===== config.mk =====
export PLATFORM = asap7
export DESIGN_NAME = cr16_control_fsm_flat
export DESIGN_NICKNAME = d
export VERILOG_FILES = /design/src/rtl/cr16_control_fsm_if.sv /design/src/rtl/cr16_control_fsm.sv /design/src/flat_wrapper.sv
export SDC_FILE = /design/constraint.sdc
export NUM_CORES = 1
export LEC_CHECK = 0
export ABC_AREA = 0
export CAP_MARGIN = 40
export CELL_PAD_IN_SITES_DETAIL_PLACEMENT = 0
export CELL_PAD_IN_SITES_GLOBAL_PLACEMENT = 1
export CORE_MARGIN = 1
export CORE_UTILIZATION = 49
export CORNER = BC
export CTS_CLUSTER_DIAMETER = 8
export DETAILED_ROUTE_END_ITERATION = 6
export DONT_BUFFER_PORTS = 1
export PLACE_DENSITY_LB_ADDON = 0.1
export SLEW_MARGIN = 20
export SYNTH_ARGS = -nofsm -noshare
export SYNTH_HDL_FRONTEND = slang
export SYNTH_SLANG_ARGS = --single-unit
export TNS_END_PERCENT = 20

===== constraint.sdc =====
# times in ps, capacitances in fF
create_clock -name clk -period 270 [get_ports clk]
set_clock_uncertainty 15 [all_clocks]
set_input_delay 40.5 -clock clk [delete_from_list [all_inputs] [get_ports clk]]
set_output_delay 40.5 -clock clk [all_outputs]
set_load 0.5 [all_outputs]

===== src/rtl/cr16_control_fsm_if.sv =====
// Bus bundle between the CR16 control FSM and its instruction memory,
// register file and ALU.
//   master : the control FSM (drives fetch, register addresses, ALU operands,
//            writeback, PSR, illegal_op and state)
//   slave  : the surrounding datapath and memory (drives run, instruction
//            data, register read data, ALU result and flags)
interface cr16_control_fsm_if #(
  parameter int unsigned ADDR_W = 16
);
  logic              run;
  logic              instr_req;
  logic [ADDR_W-1:0] instr_addr;
  logic              instr_valid;
  logic [15:0]       instr_data;
  logic [3:0]        rf_ra_addr;
  logic [3:0]        rf_rb_addr;
  logic [15:0]       rf_ra_data;
  logic [15:0]       rf_rb_data;
  logic [15:0]       alu_a;
  logic [15:0]       alu_b;
  logic [7:0]        alu_opcode;
  logic              alu_carry_in;
  logic [15:0]       alu_result;
  logic [4:0]        alu_flags;
  logic              rf_we;
  logic [3:0]        rf_wr_addr;
  logic [15:0]       rf_wr_data;
  logic [4:0]        psr;
  logic              illegal_op;
  logic [2:0]        state;

  modport master (
    input  run, instr_valid, instr_data, rf_ra_data, rf_rb_data, alu_result, alu_flags,
    output instr_req, instr_addr, rf_ra_addr, rf_rb_addr, alu_a, alu_b, alu_opcode,
           alu_carry_in, rf_we, rf_wr_addr, rf_wr_data, psr, illegal_op, state
  );

  modport slave (
    output run, instr_valid, instr_data, rf_ra_data, rf_rb_data, alu_result, alu_flags,
    input  instr_req, instr_addr, rf_ra_addr, rf_rb_addr, alu_a, alu_b, alu_opcode,
           alu_carry_in, rf_we, rf_wr_addr, rf_wr_data, psr, illegal_op, state
  );
endinterface


===== src/rtl/cr16_control_fsm.sv =====
// CR16 fetch/decode/execute/writeback controller feeding a 16-bit ALU.
// Ports:
//   clk   : rising-edge clock
//   reset : asynchronous active-high reset
//   bus   : cr16_control_fsm_if.master (fetch, register file, ALU, PSR, status)
// Every output is a flop or a bit-slice of one (IR, PC, PSR, result).
module cr16_control_fsm #(
  parameter int unsigned       ADDR_W   = 16,
  parameter logic [ADDR_W-1:0] RESET_PC = '0
) (
  input  logic               clk,
  input  logic               reset,
  cr16_control_fsm_if.master bus
);

  typedef enum logic [2:0] {
    S_IDLE      = 3'd0,
    S_FETCH     = 3'd1,
    S_DECODE    = 3'd2,
    S_EXECUTE   = 3'd3,
    S_WRITEBACK = 3'd4
  } state_e;

  state_e            state_q;
  logic [ADDR_W-1:0] pc_q;
  logic [15:0]       ir_q;
  logic [15:0]       alu_a_q;
  logic [15:0]       alu_b_q;
  logic [7:0]        alu_opcode_q;
  logic [15:0]       result_q;
  logic [4:0]        psr_q;
  logic              instr_req_q;
  logic              rf_we_q;
  logic              illegal_q;

  logic [3:0]  hi;
  logic [3:0]  ext;
  logic        dec_illegal;
  logic        dec_sets_flags;
  logic        dec_writes;
  logic [7:0]  dec_opcode;
  logic [15:0] dec_b;

  assign hi  = ir_q[15:12];
  assign ext = ir_q[7:4];

  // Instruction decode from IR; IR is stable from DECODE through WRITEBACK.
  always_comb begin
    dec_illegal    = 1'b0;
    dec_sets_flags = 1'b0;
    dec_writes     = 1'b1;
    dec_opcode     = {hi, ext};
    dec_b          = bus.rf_rb_data;
    case (hi)
      4'h0: begin
        dec_illegal    = ext inside {4'hA, 4'hD, 4'hE};
        dec_sets_flags = ext inside {4'h4, 4'h5, 4'h6, 4'h7, 4'h8, 4'h9, 4'hB, 4'hC};
        // Compares and NOP produce no register result.
        dec_writes     = !(ext inside {4'h0, 4'h8, 4'hB, 4'hC});
      end
      4'h8: begin
        dec_illegal = !((ext[3:1] == 3'b000) || (ext[3:2] == 2'b01));
        // Immediate shift count lives in the Rsrc field.
        if (ext[3:1] == 3'b000) dec_b = {12'b0, ir_q[3:0]};
      end
      4'h5, 4'h7, 4'h9, 4'hB: begin
        dec_opcode     = {hi, 4'h0};
        dec_b          = {{8{ir_q[7]}}, ir_q[7:0]};
        dec_sets_flags = 1'b1;
        dec_writes     = (hi != 4'hB);
      end
      4'h4, 4'h6: begin
        dec_opcode     = {hi, 4'h0};
        dec_b          = {8'h00, ir_q[7:0]};
        dec_sets_flags = 1'b1;
      end
      default: begin
        dec_illegal = 1'b1;
        dec_writes  = 1'b0;
      end
    endcase
  end

  // Controller state machine with registered outputs.
  always_ff @(posedge clk or posedge reset) begin
    if (reset) begin
      state_q      <= S_IDLE;
      pc_q         <= RESET_PC;
      ir_q         <= '0;
      alu_a_q      <= '0;
      alu_b_q      <= '0;
      alu_opcode_q <= '0;
      result_q     <= '0;
      psr_q        <= '0;
      instr_req_q  <= 1'b0;
      rf_we_q      <= 1'b0;
      illegal_q    <= 1'b0;
    end else begin
      rf_we_q   <= 1'b0;
      illegal_q <= 1'b0;
      case (state_q)
        S_IDLE: begin
          if (bus.run) begin
            state_q     <= S_FETCH;
            instr_req_q <= 1'b1;
          end
        end
        S_FETCH: begin
          if (bus.instr_valid) begin
            ir_q        <= bus.instr_data;
            pc_q        <= pc_q + ADDR_W'(1);
            instr_req_q <= 1'b0;
            state_q     <= S_DECODE;
          end
        end
        S_DECODE: begin
          alu_a_q      <= bus.rf_ra_data;
          alu_b_q      <= dec_b;
          alu_opcode_q <= dec_opcode;
          illegal_q    <= dec_illegal;
          state_q      <= S_EXECUTE;
        end
        S_EXECUTE: begin
          result_q <= bus.alu_result;
          if (dec_sets_flags && !dec_illegal) psr_q <= bus.alu_flags;
          rf_we_q  <= dec_writes && !dec_illegal;
          state_q  <= S_WRITEBACK;
        end
        S_WRITEBACK: begin
          if (bus.run) begin
            state_q     <= S_FETCH;
            instr_req_q <= 1'b1;
          end else begin
            state_q <= S_IDLE;
          end
        end
        default: begin
          state_q     <= S_IDLE;
          instr_req_q <= 1'b0;
        end
      endcase
    end
  end

  assign bus.instr_req    = instr_req_q;
  assign bus.instr_addr   = pc_q;
  assign bus.rf_ra_addr   = ir_q[11:8];
  assign bus.rf_rb_addr   = ir_q[3:0];
  assign bus.alu_a        = alu_a_q;
  assign bus.alu_b        = alu_b_q;
  assign bus.alu_opcode   = alu_opcode_q;
  assign bus.alu_carry_in = psr_q[3];
  assign bus.rf_we        = rf_we_q;
  assign bus.rf_wr_addr   = ir_q[11:8];
  assign bus.rf_wr_data   = result_q;
  assign bus.psr          = psr_q;
  assign bus.illegal_op   = illegal_q;
  assign bus.state        = state_q;

endmodule


===== src/flat_wrapper.sv =====
// flat-port wrapper written by rule: the top's interface ports become plain ports
module cr16_control_fsm_flat 
#(
  parameter int unsigned       ADDR_W   = 16,
  parameter logic [ADDR_W-1:0] RESET_PC = '0
)
  (clk, reset, bus_run, bus_instr_valid, bus_instr_data, bus_rf_ra_data, bus_rf_rb_data, bus_alu_result, bus_alu_flags, bus_instr_req, bus_instr_addr, bus_rf_ra_addr, bus_rf_rb_addr, bus_alu_a, bus_alu_b, bus_alu_opcode, bus_alu_carry_in, bus_rf_we, bus_rf_wr_addr, bus_rf_wr_data, bus_psr, bus_illegal_op, bus_state);
  cr16_control_fsm_if #(.ADDR_W(ADDR_W)) bus_i ();
  input  logic clk;
  input  logic reset;
  input wire logic [$bits(bus_i.run)-1:0] bus_run;
  input wire logic [$bits(bus_i.instr_valid)-1:0] bus_instr_valid;
  input wire logic [$bits(bus_i.instr_data)-1:0] bus_instr_data;
  input wire logic [$bits(bus_i.rf_ra_data)-1:0] bus_rf_ra_data;
  input wire logic [$bits(bus_i.rf_rb_data)-1:0] bus_rf_rb_data;
  input wire logic [$bits(bus_i.alu_result)-1:0] bus_alu_result;
  input wire logic [$bits(bus_i.alu_flags)-1:0] bus_alu_flags;
  output wire logic [$bits(bus_i.instr_req)-1:0] bus_instr_req;
  output wire logic [$bits(bus_i.instr_addr)-1:0] bus_instr_addr;
  output wire logic [$bits(bus_i.rf_ra_addr)-1:0] bus_rf_ra_addr;
  output wire logic [$bits(bus_i.rf_rb_addr)-1:0] bus_rf_rb_addr;
  output wire logic [$bits(bus_i.alu_a)-1:0] bus_alu_a;
  output wire logic [$bits(bus_i.alu_b)-1:0] bus_alu_b;
  output wire logic [$bits(bus_i.alu_opcode)-1:0] bus_alu_opcode;
  output wire logic [$bits(bus_i.alu_carry_in)-1:0] bus_alu_carry_in;
  output wire logic [$bits(bus_i.rf_we)-1:0] bus_rf_we;
  output wire logic [$bits(bus_i.rf_wr_addr)-1:0] bus_rf_wr_addr;
  output wire logic [$bits(bus_i.rf_wr_data)-1:0] bus_rf_wr_data;
  output wire logic [$bits(bus_i.psr)-1:0] bus_psr;
  output wire logic [$bits(bus_i.illegal_op)-1:0] bus_illegal_op;
  output wire logic [$bits(bus_i.state)-1:0] bus_state;
  assign bus_i.run = bus_run;
  assign bus_i.instr_valid = bus_instr_valid;
  assign bus_i.instr_data = bus_instr_data;
  assign bus_i.rf_ra_data = bus_rf_ra_data;
  assign bus_i.rf_rb_data = bus_rf_rb_data;
  assign bus_i.alu_result = bus_alu_result;
  assign bus_i.alu_flags = bus_alu_flags;
  assign bus_instr_req = bus_i.instr_req;
  assign bus_instr_addr = bus_i.instr_addr;
  assign bus_rf_ra_addr = bus_i.rf_ra_addr;
  assign bus_rf_rb_addr = bus_i.rf_rb_addr;
  assign bus_alu_a = bus_i.alu_a;
  assign bus_alu_b = bus_i.alu_b;
  assign bus_alu_opcode = bus_i.alu_opcode;
  assign bus_alu_carry_in = bus_i.alu_carry_in;
  assign bus_rf_we = bus_i.rf_we;
  assign bus_rf_wr_addr = bus_i.rf_wr_addr;
  assign bus_rf_wr_data = bus_i.rf_wr_data;
  assign bus_psr = bus_i.psr;
  assign bus_illegal_op = bus_i.illegal_op;
  assign bus_state = bus_i.state;
  cr16_control_fsm #(.ADDR_W(ADDR_W), .RESET_PC(RESET_PC)) u_core (.clk(clk), .reset(reset), .bus(bus_i));
endmodule

===== asap7_excerpts/config.mk =====
# Excerpt of asap7/config.mk
# The design's config.mk overrides what is set with ?=.
export DONT_USE_CELLS          = *x1p*_ASAP7* *xp*_ASAP7*
export DONT_USE_CELLS          += SDF* ICG*
export IO_PLACER_H             ?= M4
export IO_PLACER_V             ?= M5
export PLACE_DENSITY ?= 0.60
export MIN_ROUTING_LAYER       ?= M2
export MIN_CLK_ROUTING_LAYER   ?= M4
export MAX_ROUTING_LAYER       ?= M7

===== asap7_excerpts/tech.lef =====
# Excerpt of asap7/lef/asap7_tech_1x_201209.lef
LAYER M2
  TYPE ROUTING ;
  DIRECTION HORIZONTAL ;
  WIDTH 0.018 ;
  PITCH 0.045 0.036 ;
END M2
LAYER M3
  TYPE ROUTING ;
  DIRECTION VERTICAL ;
  PITCH 0.036 ;
  WIDTH 0.018 ;
END M3
LAYER M4
  TYPE ROUTING ;
  DIRECTION HORIZONTAL ;
  PITCH 0.048 ;
  WIDTH 0.024 ;
END M4
LAYER M5
  TYPE ROUTING ;
  DIRECTION VERTICAL ;
  PITCH 0.048 ;
  WIDTH 0.024 ;
END M5
LAYER M6
  TYPE ROUTING ;
  DIRECTION HORIZONTAL ;
  PITCH 0.064 ;
  WIDTH 0.032 ;
END M6
LAYER M7
  TYPE ROUTING ;
  DIRECTION VERTICAL ;
  PITCH 0.064 ;
  WIDTH 0.032 ;
  TYPE ROUTING ;
  DIRECTION VERTICAL ;
END M7
# Excerpt of asap7/lef/asap7sc7p5t_28_R_1x_220121a.lef
SITE asap7sc7p5t
  CLASS CORE ;
  SIZE 0.054 BY 0.270 ;
END asap7sc7p5t

===== asap7_excerpts/setRC.tcl =====
# Excerpt of asap7/setRC.tcl
# Resistance in kohm and capacitance in fF, per um of wire. Final timing uses extracted values instead.
set_layer_rc -layer M2 -resistance 4.62311E-02 -capacitance 1.84542E-01
set_layer_rc -layer M3 -resistance 3.63251E-02 -capacitance 1.53955E-01
set_layer_rc -layer M4 -resistance 2.03083E-02 -capacitance 1.89434E-01
set_layer_rc -layer M5 -resistance 1.93005E-02 -capacitance 1.71593E-01
set_layer_rc -layer M6 -resistance 1.18619E-02 -capacitance 1.76146E-01
set_layer_rc -layer M7 -resistance 1.25311E-02 -capacitance 1.47030E-01
set_wire_rc -signal -resistance 3.23151E-02 -capacitance 1.73323E-01
set_wire_rc -clock -resistance 5.13971E-02 -capacitance 1.44549E-01

===== asap7_excerpts/cells.lib =====
/* Parts of the Liberty data used for synthesis and timing (excerpt, values as in the source). It
   holds, for a selection of cell families, the type with the most total area after synthesis (run
   1). It also covers part of the worst setup path after synthesis (run 1). Delay tables are given
   for some arcs of that path. The other tables are samples, cut to their first index points. Units
   and nominal conditions, the same in each file, are given once. Other cells, attributes and tables
   are omitted. */
/* asap7/lib/NLDM/asap7sc7p5t_INVBUF_RVT_FF_nldm_220122.lib.gz */
library (asap7sc7p5t_INVBUF_RVT_FF_nldm_211120) {
  delay_model : table_lookup;
  capacitive_load_unit (1,ff);
  leakage_power_unit : "1pW";
  time_unit : "1ps";
  voltage_unit : "1V";
  nom_temperature : 0;
  nom_voltage : 0.77;
  operating_conditions (PVT_0P77V_0C) {
    process : 1;
    temperature : 0;
    voltage : 0.77;
  }
  lu_table_template (delay_template_7x7_x1) {
    variable_1 : input_net_transition;
    variable_2 : total_output_net_capacitance;
  }
  cell (BUFx3_ASAP7_75t_R) {
    area : 0.08748;
    pin (Y) {
      direction : output;
      function : "A";
      max_capacitance : 92.16;
      timing () {
        related_pin : "A";
        timing_sense : positive_unate;
        timing_type : combinational;
        cell_fall (delay_template_7x7_x1) {
          index_1 ("5, 10, 20, 40, 80, 160, 320");
          index_2 ("1.44, 2.88, 5.76, 11.52, 23.04, 46.08, 92.16");
          values ( \
            "12.1753, 13.7857, 16.5021, 21.2998, 30.376, 48.2728, 83.9723", \
            "13.7892, 15.4008, 18.1104, 22.91, 31.9999, 49.9048, 85.5989", \
            "16.8735, 18.4813, 21.196, 26.0084, 35.091, 52.977, 88.6855", \
            "21.4569, 23.1935, 26.0286, 30.9357, 40.0614, 57.9568, 93.6266", \
            "27.9178, 29.7985, 32.795, 37.8172, 47.0131, 64.9496, 100.498", \
            "36.7644, 38.8452, 42.1467, 47.4446, 56.6964, 74.5096, 110.114", \
            "49.6091, 51.953, 55.6697, 61.3955, 71.0156, 88.8578, 124.479" \
          );
        }
      }
    }
    pin (A) {
      direction : input;
      capacitance : 0.693513;
      rise_capacitance : 0.693366;
      fall_capacitance : 0.693513;
    }
  }
  cell (INVx1_ASAP7_75t_R) {
    area : 0.04374;
    leakage_power () {
      value : 32.6162;
    }
    pin (Y) {
      direction : output;
      function : "!A";
      max_capacitance : 46.08;
    }
    pin (A) {
      direction : input;
      capacitance : 0.683716;
      rise_capacitance : 0.683678;
      fall_capacitance : 0.683716;
    }
  }
}
/* asap7/lib/NLDM/asap7sc7p5t_OA_RVT_FF_nldm_211120.lib.gz */
library (asap7sc7p5t_OA_RVT_FF_nldm_211120) {
  power_lut_template (power_template_7x7_x1) {
    variable_1 : input_transition_time;
    variable_2 : total_output_net_capacitance;
  }
  cell (OA21x2_ASAP7_75t_R) {
    area : 0.10206;
    leakage_power () {
      value : 118.393;
    }
    pin (Y) {
      direction : output;
      function : "(A1 * B) + (A2 * B)";
      max_capacitance : 92.16;
      internal_power () {
        related_pin : "B";
        when : "(!A1 * A2)";
        rise_power (power_template_7x7_x1) {
          index_1 ("5, 10, 20");
          index_2 ("1.44, 2.88, 5.76");
          values ( \
            "0.2211, 0.231332, 0.242734", \
            "0.215092, 0.224645, 0.236653", \
            "0.210249, 0.217085, 0.221296" \
          );
        }
      }
    }
    pin (A1) {
      direction : input;
      capacitance : 0.618357;
      rise_capacitance : 0.61012;
      fall_capacitance : 0.618357;
    }
    pin (A2) {
      direction : input;
      capacitance : 0.64849;
      rise_capacitance : 0.64849;
      fall_capacitance : 0.648421;
    }
    pin (B) {
      direction : input;
      capacitance : 0.636321;
      rise_capacitance : 0.636321;
      fall_capacitance : 0.629252;
    }
  }
}
/* asap7/lib/NLDM/asap7sc7p5t_SIMPLE_RVT_FF_nldm_211120.lib.gz */
library (asap7sc7p5t_SIMPLE_RVT_FF_nldm_250407) {
  lu_table_template (delay_template_7x7) {
    variable_1 : input_net_transition;
    variable_2 : total_output_net_capacitance;
  }
  cell (OR2x2_ASAP7_75t_R) {
    area : 0.08748;
    cell_leakage_power : 106.799;
    leakage_power () {
      value : 106.799;
    }
    pin (Y) {
      direction : output;
      function : "(A) + (B)";
      max_capacitance : 92.16;
    }
    pin (A) {
      direction : input;
      capacitance : 0.574119;
      rise_capacitance : 0.561511;
      fall_capacitance : 0.574119;
    }
    pin (B) {
      direction : input;
      capacitance : 0.572042;
      rise_capacitance : 0.572042;
      fall_capacitance : 0.571471;
    }
  }
  cell (OR5x1_ASAP7_75t_R) {
    area : 0.11664;
    pin (Y) {
      direction : output;
      function : "(A) + (B) + (C) + (D) + (E)";
      max_capacitance : 46.08;
      timing () {
        related_pin : "E";
        timing_sense : positive_unate;
        timing_type : combinational;
        cell_fall (delay_template_7x7) {
          index_1 ("5, 10, 20, 40, 80, 160, 320");
          index_2 ("0.72, 1.44, 2.88, 5.76, 11.52, 23.04, 46.08");
          values ( \
            "31.5083, 34.6834, 39.835, 48.3359, 63.0679, 90.3514, 143.77", \
            "32.3439, 35.5111, 40.6736, 49.1681, 63.9006, 91.1815, 144.6", \
            "33.7983, 36.968, 42.1233, 50.6051, 65.3382, 92.6386, 146.06", \
            "36.176, 39.3605, 44.5211, 53.0345, 67.7755, 95.0875, 148.482", \
            "39.1863, 42.4702, 47.7857, 56.4203, 71.3412, 98.781, 152.188", \
            "43.464, 46.8916, 52.3713, 61.2829, 76.4368, 104.05, 157.606", \
            "50.9656, 54.6716, 60.5459, 69.905, 85.5438, 113.487, 167.243" \
          );
        }
      }
    }
    pin (A) {
      direction : input;
      capacitance : 0.56734;
      rise_capacitance : 0.56734;
      fall_capacitance : 0.565436;
    }
    pin (B) {
      direction : input;
      capacitance : 0.522478;
      rise_capacitance : 0.511084;
      fall_capacitance : 0.522478;
    }
    pin (C) {
      direction : input;
      capacitance : 0.520474;
      rise_capacitance : 0.508527;
      fall_capacitance : 0.520474;
    }
    pin (D) {
      direction : input;
      capacitance : 0.52088;
      rise_capacitance : 0.508005;
      fall_capacitance : 0.52088;
    }
    pin (E) {
      direction : input;
      capacitance : 0.561649;
      rise_capacitance : 0.547954;
      fall_capacitance : 0.561649;
    }
  }
}
/* asap7/lib/NLDM/asap7sc7p5t_SEQ_RVT_FF_nldm_220123.lib */
library (asap7sc7p5t_SEQ_RVT_FF_nldm_220123) {
  power_lut_template (passive_power_template_7x1) {
    variable_1 : input_transition_time;
  }
  cell (DFFASRHQNx1_ASAP7_75t_R) {
    area : 0.37908;
    leakage_power () {
      value : 190.671;
    }
    pin (QN) {
      direction : output;
      function : "IQN";
      max_capacitance : 46.08;
    }
    pin (CLK) {
      direction : input;
      capacitance : 0.503152;
      rise_capacitance : 0.503152;
      fall_capacitance : 0.502958;
      internal_power () {
        when : "(!D * !RESETN * !SETN * !QN)";
        rise_power (passive_power_template_7x1) {
          index_1 ("5, 10, 20");
          values ( \
            "0.3345, 0.32966, 0.324972" \
          );
        }
      }
    }
    pin (D) {
      direction : input;
      capacitance : 0.623429;
      rise_capacitance : 0.623429;
      fall_capacitance : 0.620511;
    }
    pin (RESETN) {
      direction : input;
      capacitance : 0.802909;
      rise_capacitance : 0.802909;
      fall_capacitance : 0.800303;
    }
    pin (SETN) {
      direction : input;
      capacitance : 1.16446;
      rise_capacitance : 1.16211;
      fall_capacitance : 1.16446;
    }
    ff (IQN,IQNN) {
      clear : "!SETN";
      clocked_on : "CLK";
      next_state : "!D";
      preset : "!RESETN";
    }
  }
}

# ---- After elaboration in Yosys (flattened, before gate mapping)
# Cells that the tools add are included.
# Widths: inputs -> output; s select.
dict set report word_totals {
  reg_bits 99
  input_bits 73
  output_inout_bits 96
  word_cells 78
}
dict set report classes {
  addsub 1
  n_eq_ne 27
  mux 15
  bitwise 1
  n_reduce_logical 23
}
# op count
set ops {}
lappend ops {{$pmux 16 s3} 1}
lappend ops {{$eq 4x4->1 const B} 10}
lappend ops {{$eq 4x3->1 const B} 8}
lappend ops {{$add 16x1->16 const B} 1}
lappend ops {{$mux 16} 1}
lappend ops {{$pmux 3 s5} 1}
lappend ops {{$pmux 1 s3} 3}
lappend ops {{$logic_not 4->1} 2}
lappend ops {{$reduce_bool 8->1} 1}
lappend ops {{$eq 3x2->1 const B} 2}
lappend ops {{$logic_not 3->1} 2}
lappend ops {{$mux 3} 2}
lappend ops {{$reduce_and 2->1} 3}
lappend ops {{$reduce_or 2->1} 3}
lappend ops {{$reduce_or 6->1} 1}
lappend ops {{$mux 1} 5}
lappend ops {{$mux 4} 1}
lappend ops {{$ne 2x2->1 const B} 2}
lappend ops {{$ne 4x4->1 const B} 1}
lappend ops {{$reduce_bool 4->1} 1}
lappend ops {{$reduce_or 4->1} 1}
lappend ops {{$eq 3x1->1 const B} 1}
lappend ops {{$eq 3x3->1 const B} 1}
lappend ops {{$logic_not 1->1} 3}
lappend ops {{other kinds (9)} 10}

# ---- Longest topological paths before layout
# Gate-level depths: netlist (run 1).
dict set report depth {
  ltp_word 7
  ltp_mapped 7
  depth_no_buf 5
}

# ---- Least setup slack after synthesis (run 1)
# No wires, ideal clock.
dict set report synth_path {
  path_kind {register to register}
  startpoint {reg u_core.pc_q[1], in the netlist u_core.bus.instr_addr[1]}
  endpoint {reg u_core.pc_q[14], in the netlist u_core.bus.instr_addr[14]}
  setup_ps 14.7
  t_arrival_ps 202.8
  t_required_ps 240.3
  path_slack_ps 37.5
  stages_incl_launch_ff 7
  path_buffers 1
  period_less_slack_ps 232.5
  path_cell_list {DFFASRHQNx1 -> OR4x1 -> OR4x1 -> OR5x1 -> BUFx3 -> OR3x1 -> XNOR2x2}
}
dict set report synth_via {
  elab_chain_len 1
}
# item line
set synth_lines {}
lappend synth_lines {{start: declaration} cr16_control_fsm.sv:25} ;# logic [ADDR_W-1:0] pc_q;
lappend synth_lines {{start signal: assignment} cr16_control_fsm.sv:111} ;# pc_q <= pc_q + ADDR_W'(1);
lappend synth_lines {{$add 16x1->16} cr16_control_fsm.sv:111}
# No other way between the ends.
# A chain may end at the register's enable or synchronous reset.

# ---- Worst setup path after layout (run 1)
dict set report layout_path {
  startpoint {reg u_core.state_q[1], in the netlist u_core.bus.state[1]}
  endpoint {reg u_core.pc_q[9], in the netlist u_core.bus.instr_addr[9]}
}
dict set report layout_via {
  elab_chain_len 2
}
# item line
set layout_lines {}
lappend layout_lines {{start: declaration} cr16_control_fsm.sv:24} ;# state_e state_q;
lappend layout_lines {{start signal: assignment} cr16_control_fsm.sv:87} ;# state_q <= S_IDLE;
lappend layout_lines {{start signal: assignment} cr16_control_fsm.sv:104} ;# state_q <= S_FETCH;
lappend layout_lines {{start signal: assignment} cr16_control_fsm.sv:113} ;# state_q <= S_DECODE;
lappend layout_lines {{$eq 3x1->1} cr16_control_fsm.sv:101} ;# case (state_q)
lappend layout_lines {{$reduce_and 2->1 (no line)} -}
# No other way between the ends.

# ---- The excerpt's cells in the synthesized netlist (run 1)
# cell_type count total_area_um2
set synth_cells_by_type {}
lappend synth_cells_by_type {DFFASRHQNx1 99 37.529}
lappend synth_cells_by_type {OA21x2 57 5.817}
lappend synth_cells_by_type {INVx1 105 4.593}
lappend synth_cells_by_type {OR2x2 36 3.149}
lappend synth_cells_by_type {OR5x1 1 0.117}
lappend synth_cells_by_type {BUFx3 1 0.087}
lappend synth_cells_by_type {{other types (22)} 176 17.758}
lappend synth_cells_by_type {total 475 69.051}

# ---- Slew, load and delay along the worst setup path after synthesis (run 1)
# No wires, ideal clock.
dict set report synth_path_start {
  path_kind {register to register}
  launch_clock_arrival_ps 0.0
}
# cell_type pins edge_in_out input_transition_ps fanout output_load_fF cell_delay_ps out_arrival_ps
set synth_arcs {}
lappend synth_arcs {DFFASRHQNx1 {CLK -> QN} {rise -> fall} 0.0 5 3.94 48.8 48.8}
lappend synth_arcs {OR4x1 {A -> Y} {fall -> fall} 31.9 3 1.90 32.8 81.6}
lappend synth_arcs {OR4x1 {D -> Y} {fall -> fall} 16.3 2 1.20 29.2 110.7}
lappend synth_arcs {OR5x1 {E -> Y} {fall -> fall} 12.5 1 0.69 32.6 143.3}
lappend synth_arcs {BUFx3 {A -> Y} {fall -> fall} 11.2 6 4.96 17.7 161.1}
lappend synth_arcs {OR3x1 {B -> Y} {fall -> fall} 11.5 1 0.92 21.3 182.4}
lappend synth_arcs {XNOR2x2 {B -> Y} {fall -> rise} 9.9 1 0.62 20.4 202.8}
dict set report synth_capture {
  t_arrival_ps 202.8
  t_required_ps 240.3
  path_slack_ps 37.5
}

==> flow_summary.toml, run 1 <==
[grt]
vias_in_the_first_global_route = 4575
first_pass_grt_wire_length_um = 2240
track_usage = 0.0911
grt_overflow = 0
grt_start_max_net_pins = 100

[critical_path]
endpoint_kind = "register"
crit-reg2reg-capture = "u_core.bus.instr_addr[9]"
cp_data_arrival_time_ps = 263
critPathMaxFanout = 39
critical_path.startpoint_type = "register"
crit_required_ps = 290
r2r_start = "u_core.bus.state[1]"
r2r_setup_slack_ps = 27
criticalPathCategory = "reg -> reg"
worst-r2r-cell-count = 6

[clock_network]
cts_max_level = 3
cts-root-to-sink-buffers = 2
numClockSinks = 99
tritoncts.num_buffers = 9
clkTransAtPathRegs_ps = 19
clk_latency_ps = 48
post-cts-setup-buffer-count = 0
tritoncts = "built"
clk_root_buffer_cell = "BUFx4"

[route]
drt_wl_total_um = 1440
post-route-drc-count = 0
m4_wirelength_from_detailed_routing_um = 136
m2Wirelength_um = 506
route.antenna.remaining_nets = 0
dr.pass1.iters = 4
post_drt_wl_per_cell_um = 1.80
dr.first_iter.drc_count = 94
num_vias = 4959
dr_wl_m3_um = 695
viasPerCell = 6.18

[job]
max_cap_violations = 0

[yosys]
synth.yosys.seq_area_share = 0.543
synth_top_cell_area_share = 0.543
syn_avg_cell_area_um2 = 0.145
netlist-cell-type-count = 28
synth-seq-cells = 99
synth.cell_area_um2 = 69.1
post_synth_inst_count = 475
ys_warn_count = 1
yosys_most_used_dff = "DFFASRHQNx1"
synth.top_cells.by_area = "DFFASRHQNx1 (54%), OA21x2 (8.4%), INVx1 (6.7%), OR2x2 (4.6%), NAND2x1 (3.9%)"
synth_area_leader_cell = "DFFASRHQNx1"
async_reset_ff_frac = 1.00

[power_and_ir_drop]
power.static_leakage_nw = 44.4
power-per-cell-area_nw_per_um2 = 28200
finalPower_w = 0.00246
ir_drop_v = 0.00982

[worst_hold_path]
hp-class = "in -> async"

[place]
gp_routability_congestion = 0.548
dp_hpwl_um = 990
port-buffer-count = 0

[die]
row_count = 43
die_height_um = 13.9
core_area_um2 = 137
die_area_um2 = 192
floorplan.die.width_um = 13.9
io-pin-count = 169
floorplan.initialDensity = 0.503

[timing]
hold_viol_final = 0
max_clock_freq_ghz = 4.12
worstMarginPinSlew_ps = 151
timing.max_slew.rel_slack = 0.527
final.min_clock_period_ps = 243
part_of_the_cycle_the_worst_path_needs = 0.899
final.setup.tns_ps = 0
grt_setup_unrepaired = "false"
maxSlewViolCount = 0
setup-violations-final = 0

[layout]
area_growth_pct = 26.4
final_cell_mix = "BUFx2 (156), INVx1 (104), DFFASRHQNx1 (99), TIEHIx1 (99), OA21x2 (57)"
layout-drive-gt1-share = 0.432
layout.cells.most_common = "BUFx2"
finalNetCount = 786
antennaDiodeCount = 0
post-route-util = 0.636

[outcome]
status = "finished clean"
==> registers in the layout, indices dropped and copies added, names as in the netlist <==
name	cells
u_core.bus.rf_we	1
u_core.bus.alu_a	16
u_core.ir_q	16
u_core.bus.psr	5
u_core.bus.state	3
u_core.bus.rf_wr_data	16
u_core.bus.instr_addr	16
u_core.bus.instr_req	1
u_core.bus.alu_opcode	8
u_core.bus.alu_b	16
u_core.bus.illegal_op	1
==> worst max path at each step <==
stage | from | slack, ps | endpoint
finish | u_core.bus.state[1] | 27 | u_core.bus.instr_addr[9]
global placement | u_core.bus.instr_addr[3] | 36 | u_core.bus.instr_addr[14]
detailed placement | u_core.bus.instr_addr[3] | 34 | u_core.bus.instr_addr[14]
floorplan | reset | 33 | u_core.bus.alu_a[0]
global route | u_core.bus.instr_addr[3] | 25 | u_core.bus.instr_addr[14]
CTS | u_core.bus.instr_addr[3] | 29 | u_core.bus.instr_addr[14]
==> cell families after synthesis <==
| family | after synthesis | synth area share |
|---|---|---|
| other | 1 | 0.000633 |
| buffers and inverters | 142 | 0.106 |
| AOI/OAI and AO/OA | 105 | 0.169 |
| and+or+nand+nor | 114 | 0.148 |
| xor gates and xnor gates | 14 | 0.0332 |
| DFF | 99 | 0.543 |
==> synth_stat cells (2+ instances only) <==
| cell | count |
|---|---|
| NOR2x1 | 6 |
| AND3x1 | 3 |
| XNOR2x2 | 11 |
| OR4x1 | 5 |
| BUFx2 | 36 |
| AO32x1 | 2 |
| INVx1 | 105 |
| AND2x2 | 7 |
| OAI21x1 | 9 |
| OR3x1 | 20 |
| NAND2x1 | 31 |
| OR3x4 | 2 |
| DFFASRHQNx1 | 99 |
| AOI21x1 | 5 |
| AO221x1 | 5 |
| OA211x2 | 13 |
| XNOR2x1 | 3 |
| OA21x2 | 57 |
| AOI22x1 | 8 |
| OR2x2 | 36 |
| AO21x1 | 5 |
==> report_power, final <==
group	switching, W	total (W)	internal, W	leakage, nW
clock network	0.000170	0.000323	0.000153	1.39
logic	0.000523	0.00108	0.000560	31.1
registers	0.000159	0.00105	0.000894	11.8
total	0.000851	0.00246	0.00161	44.4
==> per-stage QoR <==
step / instances / hold WS [ps] / area, um^2 / worst slack, ps
after floorplan: 573 / 21.9 / 73.3 / 32.9
after global placement: 633 / 23.0 / 74.3 / 35.9
after detailed placement: 633 / 23.2 / 74.3 / 34.2
after CTS: 777 / -1.34 / 85.5 / 29.4
after global routing: 802 / 0.286 / 87.3 / 25.2
final: 802 / 0.319 / 87.3 / 27.4
==> critical path: stages (launching register included) <==
cell         delay (ps)
DFFASRHQNx1          60
NAND2x1              15
OR3x1                26
BUFx6f               24
OR3x4                42
OR2x2                18
XNOR2x2              20
==> metal layers <==
metal	share of wire	vias to the layer above	global-route usage
M1	-	1840	-
M2	0.35	2660	0.199
M3	0.48	346	0.176
M4	0.094	113	0.0324
M5	0.071	0	0.0437
M6	0	0	0
M7	0	-	0
==> timing repair <==
item                                   in CTS  in global routing
endpoints found under the hold margin     108                 25
gates resized for setup                     0                  0
hold buffers                              130                 25
==> area by class of cell <==
cell class              count  area, um^2
flip-flops and latches     99        37.5
repair buffers            166        12.4
inverters                 105        4.61
tie cells                  99        4.33
fillers                   726        50.0
multi-input cells         233        24.2
clock buffers              13        1.63
clock inverters             1      0.0729
well taps                  86        2.51
(Power assumes the default switching activity.)
==> run 2: changes to the inputs <==
- RECOVER_POWER: not set -> 100
==> run 2 against run 1 <==
Against the previous run: the flow now finishes with violations (capacitance limit, slew limit); cell area shrank 0.17%; maximum frequency is essentially flat; critical path depth is the same; clock power is essentially flat; power shrank 0.17%; global-route usage is the same; worst hold slack gained 3.2 ps; wire length is essentially flat; sequential share of layout area grew 0.072 points.
==> flow_summary.toml, run 2 (same netlist as run 1, synthesis figures left out) <==
[layout]
area_growth_pct = 26.2
ff_latch_area_um2 = 37.5
post-route-util = 0.635
finalNetCount = 786
layout.cells.most_common = "BUFx2"
layout-drive-gt1-share = 0.432
multiInputGateArea_um2 = 24.2
stdcell_area_um2 = 87.1
fill_cells = 731
final_cell_mix = "BUFx2 (162), INVx1 (104), DFFASRHQNx1 (99), TIEHIx1 (99), OA21x2 (57)"
antennaDiodeCount = 0

[outcome]
failing_checks = "capacitance limit, slew limit"
status = "finished with violations"

[critical_path]
worst_path_dominant_cell_family = "simple AND/OR/NAND/NOR gates"
criticalPathCategory = "reg -> reg"
cp_slowest_stage_delay_ps = 61
cp_data_arrival_time_ps = 263
crit_required_ps = 290
cpMaxStageDelayCell = "DFFASRHQNx1"
critical_path.startpoint_type = "register"
critical_path_buf_inv_count = 1
startpoint = "u_core.bus.state[1]"
endpoint_kind = "register"
critPathMaxFanout = 39
r2r_start = "u_core.bus.state[1]"
path_cells = "NAND2x1 > OR3x1 > BUFx6f > OR3x4 > OR2x2 > XNOR2x2"

[timing]
max_clock_freq_ghz = 4.12
setup-violations-final = 0
holdWs_ps = 3.48
grt_setup_unrepaired = "false"
timing.max_slew.rel_slack = -0.0221
part_of_the_cycle_the_worst_path_needs = 0.899
final.setup.tns_ps = 0
hold_viol_final = 0
worstMarginPinSlew_ps = 327
maxSlewViolCount = 38
final.min_clock_period_ps = 243

[power_and_ir_drop]
ir_drop_v = 0.00981
power.static_leakage_nw = 44.1
power-per-cell-area_nw_per_um2 = 28200

[route]
drt_wl_total_um = 1440
post_drt_wl_per_cell_um = 1.80
dr.first_iter.drc_count = 106
num_vias = 4951
dr.pass1.iters = 4
route.antenna.remaining_nets = 0
post-route-drc-count = 0
viasPerCell = 6.17

[clock_network]
cts_max_level = 3
clk_root_buffer_cell = "BUFx4"
tritoncts = "built"
tritoncts.num_buffers = 9
ctsResizeCount = 0
clk_latency_ps = 48
ctsHoldBuffers = 130
clkTransAtPathRegs_ps = 19
post-cts-setup-buffer-count = 0
cts-root-to-sink-buffers = 2
numClockSinks = 99

[place]
port-buffer-count = 0
dp_hpwl_um = 990
gp_routability_congestion = 0.548
dpl_cell_area_um2 = 74.3

[worst_hold_path]
worst_hold_startpoint = "bus_rf_rb_data[11]"
hp-class = "in -> reg"

[grt]
first_pass_grt_wire_length_um = 2240
grt_overflow = 0
track_usage = 0.0911
vias_in_the_first_global_route = 4575
grt_start_max_net_pins = 100

[job]
max_cap_violations = 1

[die]
die_area_um2 = 192
floorplan.die.width_um = 13.9
core_area_um2 = 137
row_count = 43
floorplan.initialDensity = 0.503
die_height_um = 13.9
io-pin-count = 169
-- run 2: changes by cell type in the layout (fill, tap and decap cells not counted) --
cell / before / now
BUFx3: 8 / 3
BUFx2: 156 / 162
BUFx6f: 3 / 2
-- run 2: worst reg2reg max path, stage by stage, from the launching register on --
cell and delay (ps):
DFFASRHQNx1 61, NAND2x1 16, OR3x1 27, BUFx6f 24
OR3x4 52, OR2x2 18, XNOR2x2 20
-- run 2: area by class of cell --
class | count | area share
sequential | 99 | 0.431
multi-input combinational | 233 | 0.277
timing repair buffer | 166 | 0.141
inverter | 105 | 0.0529
tie | 99 | 0.0497
tap | 86 | 0.0288
clock buffer | 13 | 0.0187
clock inverter | 1 | 0.000837
-- run 2: report_power, final --
| part | internal, W | total (W) | switching [W] |
|---|---|---|---|
| clock | 0.000153 | 0.000322 | 0.000169 |
| sequential | 0.000897 | 0.00106 | 0.000158 |
| combinational | 0.000555 | 0.00108 | 0.000522 |
| total | 0.00160 | 0.00245 | 0.000850 |
-- run 2: worst paths after layout --
| check | to | slack (ps) | depth (start not counted) |
|---|---|---|---|
| min | u_core.bus.alu_b[11] | 3 | 4 |
| max | u_core.bus.instr_addr[9] | 27 | 6 |
| max in group asynchronous | u_core.bus.alu_a[9] | 116 | 3 |
| min reg2reg | u_core.bus.alu_opcode[3] | 23 | 1 |
| min in group asynchronous | u_core.bus.instr_addr[6] | 60 | 3 |
| max reg2reg | u_core.bus.instr_addr[9] | 27 | 6 |
-- run 2: metrics by stage --
stage	total power, W	setup WS [ps]	std cells
after CTS	0.00246	29.4	777
final	0.00245	27.3	802
after global placement	0.00199	35.9	633
after detailed placement	0.00201	34.2	633
after floorplan	0.00193	32.9	573
after global routing	0.00255	25.2	802
-- run 2: routing by layer --
metal / wire, um / global-route usage / part of all wire
M2: 505 / 0.199 / 0.35
M6: 0 / 0 / 0
M7: 0 / 0 / 0
M5: 104 / 0.0437 / 0.072
M3: 695 / 0.176 / 0.48
M4: 138 / 0.0324 / 0.096
==> run 3: changes to the inputs <==
- CORE_UTILIZATION: 49 -> 51
- CTS_BUF_LIST: not set -> BUFx4_ASAP7_75t_R
==> run 3 against run 2 <==
Against the previous run: the flow still finishes with violations (capacitance limit, slew limit); via count up 0.63%; cell count increased by 0.37%; utilization grew 2.9 points; clock power shrank 12%; critical path depth up 2; wire length up 0.55%; first-iteration DRC count increased by 37%; count of clock-buffer cells in the layout down 3; combinational power hardly changed; worst hold slack lost 1.6 ps; sequential share of layout area increased by 0.058 points; power shrank 1.0%; critical endpoint is now u_core.bus.alu_b[10]; largest cell class unchanged.
==> flow_summary.toml, run 3 (same netlist as run 1, synthesis figures left out) <==
[route]
m4_wirelength_from_detailed_routing_um = 163
num_vias = 4982
dr.pass1.iters = 4
post-route-drc-count = 0
dr_wl_m3_um = 684
m2Wirelength_um = 489
route.antenna.remaining_nets = 0
dr.first_iter.drc_count = 145
post_drt_wl_per_cell_um = 1.80
viasPerCell = 6.19
drt_wl_total_um = 1450

[timing]
final.min_clock_period_ps = 246
worstMarginPinSlew_ps = 324
timing.max_slew.rel_slack = -0.0141
setup-violations-final = 0
hold_viol_final = 0
final.setup.tns_ps = 0
max_clock_freq_ghz = 4.07
grt_setup_unrepaired = "false"
part_of_the_cycle_the_worst_path_needs = 0.910
maxSlewViolCount = 49
layout_setup_ws_ps = 24.3

[die]
core_area_um2 = 131
floorplan.initialDensity = 0.527
die_area_um2 = 186
row_count = 42
die_height_um = 13.6
io-pin-count = 169
floorplan.die.width_um = 13.6

[grt]
vias_in_the_first_global_route = 4642
m3_usage = 0.188
grt_start_max_net_pins = 100
grt_use_m4 = 0.0330
grt_use_m2 = 0.205
grt_overflow = 0
first_pass_grt_wire_length_um = 2230
track_usage = 0.0958
grt_busiest_layer = "M2"

[clock_network]
cts_max_level = 3
clkTransAtPathRegs_ps = 22
clk_root_buffer_cell = "BUFx4"
tritoncts.num_buffers = 9
cts-root-to-sink-buffers = 2
post-cts-setup-buffer-count = 0
numClockSinks = 99
tritoncts = "built"
clk_latency_ps = 49

[place]
dp_worst_slack_ps = 32.7
port-buffer-count = 0
gp_routability_congestion = 0.548
dp_hpwl_um = 975

[worst_hold_path]
hp-class = "in -> reg"
hold_depth = 4

[layout]
final_cell_mix = "BUFx2 (164), INVx1 (104), DFFASRHQNx1 (99), TIEHIx1 (99), OA21x2 (57)"
layout.cells.most_common = "BUFx2"
antennaDiodeCount = 0
finalNetCount = 789
area_growth_pct = 26.0
layout-drive-gt1-share = 0.436
fill_cells = 695

[critical_path]
worst-r2r-cell-count = 8
crit_required_ps = 291
critPathMaxFanout = 9
critical_path.startpoint_type = "register"
cp_data_arrival_time_ps = 267
endpoint_kind = "register"
criticalPathCategory = "reg -> reg"

[job]
max_cap_violations = 1

[power_and_ir_drop]
power.static_leakage_nw = 44.1
power-per-cell-area_nw_per_um2 = 27900
ir_drop_v = 0.00958

[outcome]
failing_checks = "capacitance limit, slew limit"
status = "finished with violations"
## run 3: worst max-delay path: stages (launching register included)
cell and delay [ps]:
DFFASRHQNx1 65, AND4x1 20, OA211x2 23, NOR2x1 24, BUFx2 33, NAND2x1 8
BUFx2 15, AOI22x1 9, BUFx2 16
## run 3: power breakdown
group          switching, W  total [W]  internal (W)
Clock              0.000183   0.000282     0.0000985
Combinational      0.000529    0.00109      0.000564
Sequential         0.000160    0.00106      0.000896
Total              0.000871    0.00243       0.00156
## run 3: area by class of cell
cell class                 count  area, um^2  area share
clock inverter                 6       0.408     0.00469
clock buffer                  10        1.02      0.0117
tap                           84        2.45      0.0281
tie                           99        4.33      0.0498
inverter                     105        4.61      0.0529
sequential                    99        37.5       0.431
timing repair buffer         169        12.5       0.144
multi-input combinational    233        24.2       0.278
## run 3: timing repair
item / in CTS / in global routing
hold buffers: 130 / 29
gates resized for setup: 0 / 0
endpoints found under the hold margin: 136 / 45
## run 3: layer usage
layer / up-vias / share of wire
M7: - / 0
M6: 0 / 0
M5: 0 / 0.079
M4: 121 / 0.11
M3: 367 / 0.47
M2: 2647 / 0.34
M1: 1847 / -
## run 3: path summary, 6_finish.rpt
path,startpoint,to,slack [ps]
min reg2reg,u_core.bus.alu_opcode[1],u_core.bus.alu_opcode[1],23
max reg2reg,u_core.ir_q[6],u_core.bus.alu_b[10],24
max,u_core.ir_q[6],u_core.bus.alu_b[10],24
max in group asynchronous,reset,u_core.bus.alu_a[11],109
min in group asynchronous,reset,u_core.bus.rf_wr_data[5],65
min,bus_rf_rb_data[11],u_core.bus.alu_b[11],2
## run 3: stage by stage
stage	std cells	hold WS, ps	utilization	area (um^2)	total power, W
after floorplan	573	21.9	-	73.3	0.00193
after global placement	630	23.1	0.566	74.1	0.00199
after detailed placement	630	23.3	0.566	74.1	0.00200
after CTS	776	-13.0	0.649	85.0	0.00242
after global routing	805	0.210	0.664	87.0	0.00252
final	805	1.84	0.664	87.0	0.00243
